### src/rtl/uart_digit_rotator_pkg.sv
// Shared definitions for the UART-controlled rotating digit display: command bytes,
// blank code default and the decoded command type.
package uart_digit_rotator_pkg;

  localparam logic [7:0] CMD_PLAY_U  = 8'h47;
  localparam logic [7:0] CMD_PLAY_L  = 8'h67;
  localparam logic [7:0] CMD_PAUSE_U = 8'h50;
  localparam logic [7:0] CMD_PAUSE_L = 8'h70;
  localparam logic [7:0] CMD_DIR_U   = 8'h44;
  localparam logic [7:0] CMD_DIR_L   = 8'h64;
  localparam logic [7:0] CMD_CLR_U   = 8'h43;
  localparam logic [7:0] CMD_CLR_L   = 8'h63;
  localparam logic [7:0] CMD_FASTER  = 8'h2B;
  localparam logic [7:0] CMD_SLOWER  = 8'h2D;
  localparam logic [7:0] ASCII_ZERO  = 8'h30;

  localparam int unsigned BLANK_CODE_DEF = 16;

  typedef enum logic [3:0] {
    CmdNop,
    CmdPlay,
    CmdPause,
    CmdDir,
    CmdDigit,
    CmdClear,
    CmdFaster,
    CmdSlower,
    CmdErr
  } cmd_t;

endpackage

### src/rtl/uart_cmd_decode.sv
// Combinational UART byte decoder: maps a received byte to a command and, for
// ASCII digits, the 4-bit digit value.
module uart_cmd_decode
  import uart_digit_rotator_pkg::*;
(
  input  logic [7:0] rx_data_i,
  input  logic       rx_valid_i,
  output cmd_t       cmd_o,
  output logic [3:0] digit_o
);

  logic [7:0] offset;
  assign offset  = rx_data_i - ASCII_ZERO;
  assign digit_o = offset[3:0];

  always_comb begin
    cmd_o = CmdNop;
    if (rx_valid_i) begin
      unique case (rx_data_i)
        CMD_PLAY_U, CMD_PLAY_L:   cmd_o = CmdPlay;
        CMD_PAUSE_U, CMD_PAUSE_L: cmd_o = CmdPause;
        CMD_DIR_U, CMD_DIR_L:     cmd_o = CmdDir;
        CMD_CLR_U, CMD_CLR_L:     cmd_o = CmdClear;
        CMD_FASTER:               cmd_o = CmdFaster;
        CMD_SLOWER:               cmd_o = CmdSlower;
        default: begin
          if (rx_data_i >= ASCII_ZERO && rx_data_i <= ASCII_ZERO + 8'd9) cmd_o = CmdDigit;
          else cmd_o = CmdErr;
        end
      endcase
    end
  end

endmodule

### src/rtl/uart_digit_rotator.sv
// Rotating digit register file with a programmable step timer, controlled by
// decoded UART command bytes.
module uart_digit_rotator
  import uart_digit_rotator_pkg::*;
#(
  parameter int unsigned NUM_DIGITS   = 6,
  parameter int unsigned DIGIT_W      = 5,
  parameter int unsigned BASE_TURNS   = 25_000_000,
  parameter int unsigned SPEED_LEVELS = 4,
  parameter int unsigned BLANK_CODE   = BLANK_CODE_DEF
) (
  input  logic                            clk,
  input  logic                            rst,
  input  logic [7:0]                      rx_data,
  input  logic                            rx_valid,
  output logic [NUM_DIGITS*DIGIT_W-1:0]   digits,
  output logic                            playing,
  output logic                            reverse,
  output logic [$clog2(SPEED_LEVELS)-1:0] speed,
  output logic                            step,
  output logic                            cmd_err
);

  localparam int unsigned CntW = $clog2(BASE_TURNS);
  localparam int unsigned SpdW = $clog2(SPEED_LEVELS);

  logic [DIGIT_W-1:0] dig_q [NUM_DIGITS];
  logic [DIGIT_W-1:0] dig_d [NUM_DIGITS];
  logic [CntW-1:0]    cnt_q, cnt_d;
  logic [SpdW-1:0]    spd_q, spd_d;
  logic               play_q, play_d;
  logic               rev_q, rev_d;
  logic               pend_q, pend_d;
  logic               step_q, step_d;
  logic               err_q, err_d;

  cmd_t       cmd;
  logic [3:0] digit_val;
  logic [31:0] period_m1;
  logic        tick;

  uart_cmd_decode u_decode (
    .rx_data_i  (rx_data),
    .rx_valid_i (rx_valid),
    .cmd_o      (cmd),
    .digit_o    (digit_val)
  );

  assign period_m1 = (BASE_TURNS >> spd_q) - 32'd1;
  assign tick      = play_q && (cnt_q == period_m1[CntW-1:0]);

  always_comb begin
    dig_d  = dig_q;
    cnt_d  = cnt_q;
    spd_d  = spd_q;
    play_d = play_q;
    rev_d  = rev_q;
    pend_d = pend_q;
    step_d = 1'b0;
    err_d  = 1'b0;

    if (play_q) cnt_d = tick ? '0 : cnt_q + CntW'(1);
    // Any byte takes priority over rotation; a coincident tick is deferred.
    if (cmd != CmdNop && tick) pend_d = 1'b1;

    unique case (cmd)
      CmdNop: begin
        if (tick || pend_q) begin
          for (int i = 0; i < NUM_DIGITS; i++) begin
            if (rev_q) dig_d[i] = dig_q[(i + 1) % NUM_DIGITS];
            else       dig_d[i] = dig_q[(i + NUM_DIGITS - 1) % NUM_DIGITS];
          end
          step_d = 1'b1;
          pend_d = 1'b0;
        end
      end
      CmdPlay: play_d = 1'b1;
      CmdPause: begin
        play_d = 1'b0;
        pend_d = 1'b0;
        cnt_d  = cnt_q;
      end
      CmdDir: rev_d = ~rev_q;
      CmdDigit: begin
        dig_d[0] = DIGIT_W'(digit_val);
        for (int i = 1; i < NUM_DIGITS; i++) dig_d[i] = dig_q[i-1];
      end
      CmdClear: begin
        for (int i = 0; i < NUM_DIGITS; i++) dig_d[i] = DIGIT_W'(BLANK_CODE);
      end
      CmdFaster: begin
        if (spd_q != SpdW'(SPEED_LEVELS - 1)) spd_d = spd_q + SpdW'(1);
        cnt_d = '0;
      end
      CmdSlower: begin
        if (spd_q != '0) spd_d = spd_q - SpdW'(1);
        cnt_d = '0;
      end
      CmdErr: err_d = 1'b1;
      default: ;
    endcase
  end

  always_ff @(posedge clk) begin
    if (rst) begin
      for (int i = 0; i < NUM_DIGITS; i++) dig_q[i] <= DIGIT_W'(i % 10);
      cnt_q  <= '0;
      spd_q  <= '0;
      play_q <= 1'b1;
      rev_q  <= 1'b0;
      pend_q <= 1'b0;
      step_q <= 1'b0;
      err_q  <= 1'b0;
    end else begin
      dig_q  <= dig_d;
      cnt_q  <= cnt_d;
      spd_q  <= spd_d;
      play_q <= play_d;
      rev_q  <= rev_d;
      pend_q <= pend_d;
      step_q <= step_d;
      err_q  <= err_d;
    end
  end

  always_comb begin
    digits = '0;
    for (int i = 0; i < NUM_DIGITS; i++) digits[i*DIGIT_W +: DIGIT_W] = dig_q[i];
  end

  assign playing = play_q;
  assign reverse = rev_q;
  assign speed   = spd_q;
  assign step    = step_q;
  assign cmd_err = err_q;

endmodule

### config.mk
export PLATFORM = asap7
export DESIGN_NAME = uart_digit_rotator
export DESIGN_NICKNAME = d
export VERILOG_FILES = /design/src/rtl/uart_digit_rotator_pkg.sv /design/src/rtl/uart_cmd_decode.sv /design/src/rtl/uart_digit_rotator.sv
export SDC_FILE = /design/constraint.sdc
export NUM_CORES = 1
export LEC_CHECK = 0
export BUFFER_PORTS_ARGS = -buffer_cell BUFx2_ASAP7_75t_R
export CAP_MARGIN = 20
export CORE_ASPECT_RATIO = 1.75
export CORE_MARGIN = 1
export CORE_UTILIZATION = 24
export CORNER = BC
export DETAILED_ROUTE_END_ITERATION = 10
export PLACE_DENSITY = 0.45
export SLEW_MARGIN = 20
export SYNTH_ARGS = -nofsm -noshare
export SYNTH_HDL_FRONTEND = slang
export SYNTH_SLANG_ARGS = --single-unit
### constraint.sdc
# times in ps, capacitances in fF
create_clock -name clk -period 310 [get_ports clk]
set_clock_uncertainty 5 [all_clocks]
set_input_delay 31 -clock clk [delete_from_list [all_inputs] [get_ports clk]]
set_output_delay 31 -clock clk [all_outputs]
set_load 1 [all_outputs]
* Word level (Yosys, flattened, before mapping)
Cells that the tools add are included.
** Storage, ports and cells
- Register bits after elaboration :: 62
- Word-level logic and storage cells :: 90
- Input port bits :: 11
** Operators by class
- Mux-type cells :: 23
- Shift operators :: 1
- $lt $le $gt $ge :: 2
- Add/subtract/negate cells :: 5
- Equal/unequal tests :: 23
- Bitwise operators :: 3
- Reductions and logical operators :: 20
** Operator list (count)
- one-hot mux 30 bit (3 select lines) :: 1
- == test 8 x 7 -> 1 bit, second input constant :: 8
- 2-to-1 mux 25 bit :: 2
- one-hot mux 25 bit (2 select lines) :: 1
- 2-to-1 mux 30 bit :: 1
- 2-to-1 mux 5 bit :: 6
- adder 25 x 1 -> 25 bit, second input constant :: 1
- == test 25 bit :: 1
- right shift 25 x 2 -> 25 bit, first input constant :: 1
- subtractor 25 x 1 -> 25 bit, second input constant :: 1
- one-hot mux 4 bit (6 select lines) :: 1
- == test 4 x 3 -> 1 bit, second input constant :: 4
- == test 8 x 6 -> 1 bit, second input constant :: 2
- OR reduction 2 bit :: 6
- == test 4 x 2 -> 1 bit, second input constant :: 2
- greater-or-equal comparator 8 x 6 -> 1 bit, second input constant :: 1
- <= comparator 8 x 6 -> 1 bit, second input constant :: 1
- 2-to-1 mux 4 bit :: 2
- inequality test 2 bit, second input constant :: 4
- nonzero test 2 bit :: 4
- == test 4 x 1 -> 1 bit, second input constant :: 1
- == test 4 bit, second input constant :: 1
- zero test 4 bit :: 1
- 2-to-1 mux 1 bit :: 4
- other kinds (13) :: 20

* Longest topological paths before layout
- Depth in word-level cells :: 10
- Mapped depth :: 9

* By module
Synthesis repeated with hierarchy kept, for this count alone.
** Second synthesis, totals
- Cell total of the unflattened synthesis :: 440
- Area, all modules :: 54.704 um^2
** By module, submodules not included
- uart_digit_rotator :: sequential area each 18.079 um^2, area each 51.307 um^2, cells each 404, times used 1
- uart_cmd_decode :: sequential area each 0.000 um^2, area each 3.397 um^2, cells each 36, times used 1

* Worst setup path before layout
Ideal clock, no wire load.
- Path kind :: register to register
- From :: register cnt_q[0]
- To :: register cnt_q[22]
- Cell stages (with the launch flop) :: 10
- Period minus slack after synthesis :: 267.5 ps
- Slack :: 42.5 ps
- Buffers on the path :: 2
- Arrival :: 252.4 ps
- Data required time :: 294.9 ps
- Cell sequence :: DFFHQNx1 -> BUFx6f -> OR3x2 -> OR4x1 -> AO21x1 -> OR5x1 -> AO21x2 -> OA21x2 -> BUFx6f -> OA211x2
** Between the ends
- Word-level cells in the longest chain between the ends :: 5
- Elaborated cells between the ends (all ways) :: 6
- Those cells by class :: add/sub (1); eq/ne (1); mux (3); reduce/logical (1)
** RTL lines
- from (decl) :: line uart_digit_rotator.sv:29 : logic [CntW-1:0] cnt_q, cnt_d;
- from (signal assigned) :: line uart_digit_rotator.sv:116 : cnt_q <= cnt_d;
- parallel branches: the longest is 2 deep, another holds adder 25 x 1 -> 25 bit
- 2-to-1 mux 25 bit (*) (2 in series) :: line uart_digit_rotator.sv:62 : if (play_q) cnt_d = tick ? '0 : cnt_q + CntW'(1);
- one-hot mux 25 bit (2 select lines) (*) :: line uart_digit_rotator.sv:66 : unique case (cmd)
Every way passes the cells marked *. The select of a mux whose other input is x is not followed.
A chain may end at the register's enable or synchronous reset.

* Worst setup path after layout
- From :: register cnt_q[1]
- To :: register dig_q, in the netlist digits[1]
** Between the ends
- Word-level cells in the longest chain between the ends :: 5
** RTL lines
- == test 25 bit :: line uart_digit_rotator.sv:50 : assign tick = play_q && (cnt_q == period_m1[CntW-1:0]);
- logical AND 1 bit :: line uart_digit_rotator.sv:50
- logical OR 1 bit :: line uart_digit_rotator.sv:68 : if (tick || pend_q) begin
- inequality test 2 bit (no line)
- AND reduction 2 bit (no line)
- to (signal assigned) :: line uart_digit_rotator.sv:115 : dig_q <= dig_d;
- to (decl) :: line uart_digit_rotator.sv:27 : logic [DIGIT_W-1:0] dig_q [NUM_DIGITS];
Every way passes these cells.

==> impl_metrics.toml <==
[outcome]
status = "complete, no violations"

[routing]
antenna_left = 0
wl_m4_um = 71
routedWlPerCell_um = 2.22
routed_wl_um = 1420
drtIter0Drc = 122
wl_m2_um = 475
vias = 4346
m3_length_um = 827
viasPerCell = 6.79
drt_drc_violations_left = 0
dr.pass1.iters = 4

[job]
drv_cap = 0

[layout]
syn_to_final_growth_pct = 16.2
final_cell_mix = "DFFHQNx1, INVx1, BUFx2, AO21x1, AND3x1"
design_area_um2 = 66.3
final_core_util_pct = 28.2
diodes = 0
fin_cells = 640
drive_gt1_share_pct = 34.3
layout_commonest_cell = "DFFHQNx1"
fin_nets = 496

[sta]
drv_slew = 0
setup_ws_ps = 30.0
fin_crit_sh_pct = 90.3
setup_viol = 0
fmax_mhz = 3570
setup-tns-final_ps = 0
rsz0062_at_grt = "false"
min_period_ps = 280
finalHoldViolCount = 0
tightest_slew_ps = 123
whs_ps = 3.60
max_slew_margin_pct = 61.6

[die]
die_w_um = 13.7
fp.coreArea_um2 = 235
io_pins = 47
row_count = 75
die_area_um2 = 306
initial_utilization_pct = 24.3
die_h_um = 22.4

[setup_path]
cp_cell_sequence = "OR3x2, OR4x1, AO21x1, OR5x1, OA21x2, AND2x2, BUFx6f, AOI211x1"
path_class = "flip-flop to flip-flop"
cp_top_family = "simple AND/OR/NAND/NOR gates"
critPathMaxFanout = 13
worstPathRequired_ps = 341
start_kind = "flip-flop"
worstPathArrival_ps = 311
cp_slowest_cell = "DFFHQNx1"
critPathMaxStageDelay_ps = 46
worst-path-buf-inv = 1
crit_path_end_kind = "flip-flop"

[yosys]
synth_flop_cell = "DFFHQNx1"
ys_types = 41
synth-seq-cells = 62
synth_fa_ha_area_share_pct = 0
synth_xor_area_share_pct = 0.869
synthSimpleGateAreaFrac_pct = 23.2
synth_fp_nets = 455
synth_comb_area_leader = "compound AO/OA/AOI/OAI gates"
synth_area_per_cell_um2 = 0.128
ys_async_sr_fraction_pct = 0
synth_compound_area_share_pct = 34.5
synth.cell_area_um2 = 57.0
synth_warnings = 1
synthCells = 444
synth_seq_area_share_pct = 31.7

[cts]
cts.path.max_buffers = 2
cts_tree = "done"
cts.sinks = 62
cts_hold_buf = 1
clk_latency_ps = 47
cts.repair.resized = 0
cts_root_buffer = "BUFx4"
postCtsSetupBuffers = 0
numCtsBuffers = 9
clkSlewWorstSetupHoldPaths_ps = 18
h-tree-depth = 3

[placed_design]
numPortBuffers = 46
place_ws_ps = 32.8
routabilityCongestion = 0.545
dp.cells = 623
dp_hpwl_um = 1070
place_area_um2 = 63.3

[grt]
overflow = 0
grt_pass1_vias = 4252
grt_pass1_wl_um = 2210
grt_usage_pct = 5.83
grt_max_degree = 34

[power]
p_leak_nw = 43.1
powerDensity_mw_per_mm2 = 11200
ir_drop_v = 0.00280
finalPower_mw = 0.742

[worst_hold_path]
hold_path_class = "input pin to flip-flop"
[final timing paths]
| check | startpoint | end | slack (ps) | depth (start not counted) |
|---|---|---|---|---|
| worst max-delay path | cnt_q[1] | digits[1] | 30 | 8 |
| worst min-delay path | rx_data[3] | digits[3] | 4 | 3 |
| worst max register to register | cnt_q[1] | digits[1] | 30 | 8 |
| worst min register to register | pend_q | pend_q | 31 | 1 |
[synthesized netlist by cell type (7+ instances only)]
cell type  instances  area [um^2]
BUFx2             19         1.39
AND2x2            10        0.875
AOI211x1          21         3.67
AND3x1            25         2.19
OAI21x1           23         2.68
AO21x1            27         2.36
OA21x2            12         1.22
OR2x2              9        0.787
OR3x1             23         2.01
OR4x1              9        0.919
DFFHQNx1          62         18.1
AOI21x1            8        0.933
NOR2x1            13         1.14
AO221x1            7         1.02
INVx1             59         2.58
OA211x2           24         2.80
OA222x2           14         2.45
NAND2x1           17         1.49
[registers in the layout (all words and copies together), names as in the netlist]
signal,count
speed,2
cmd_err,1
cnt_q,25
playing,1
digits,30
pend_q,1
reverse,1
step,1
[layer usage]
metal,share of wire (%),track usage (%)
M6,0,0
M3,58,13.8
M4,5.0,1.37
M5,3.1,2.13
M7,0,0
M2,33,10.5
[logic make-up after synthesis]
group,count (synthesis)
flops,62
simple gates,137
xor+xnor,3
compound gates,150
buf+inv,92
[layout make-up]
| cell class | count | area (um^2) |
|---|---|---|
| Clock inverter | 3 | 0.248 |
| Multi-Input combinational cell | 290 | 33.4 |
| Fill cell | 1106 | 169 |
| Timing Repair Buffer | 61 | 4.83 |
| Sequential cell | 62 | 18.1 |
| Tap cell | 150 | 4.37 |
| Inverter | 61 | 2.70 |
| Clock buffer | 13 | 2.67 |
[power by group]
group / switching, mW / total (mW) / internal (mW)
sequential: 0.00490 / 0.312 / 0.307
combinational: 0.0300 / 0.0523 / 0.0223
clock: 0.132 / 0.378 / 0.246
total: 0.167 / 0.742 / 0.575
[worst reg2reg max path, delay by kind of cell, from the launching register on]
| family | cells | stage delay (ps) |
|---|---|---|
| AND/OR/NAND/NOR | 4 | 137 |
| AO/OA/AOI/OAI | 3 | 55 |
| flip-flops | 1 | 46 |
| buffers and inverters | 1 | 27 |
Note: power is estimated with default switching activity, not from simulation.
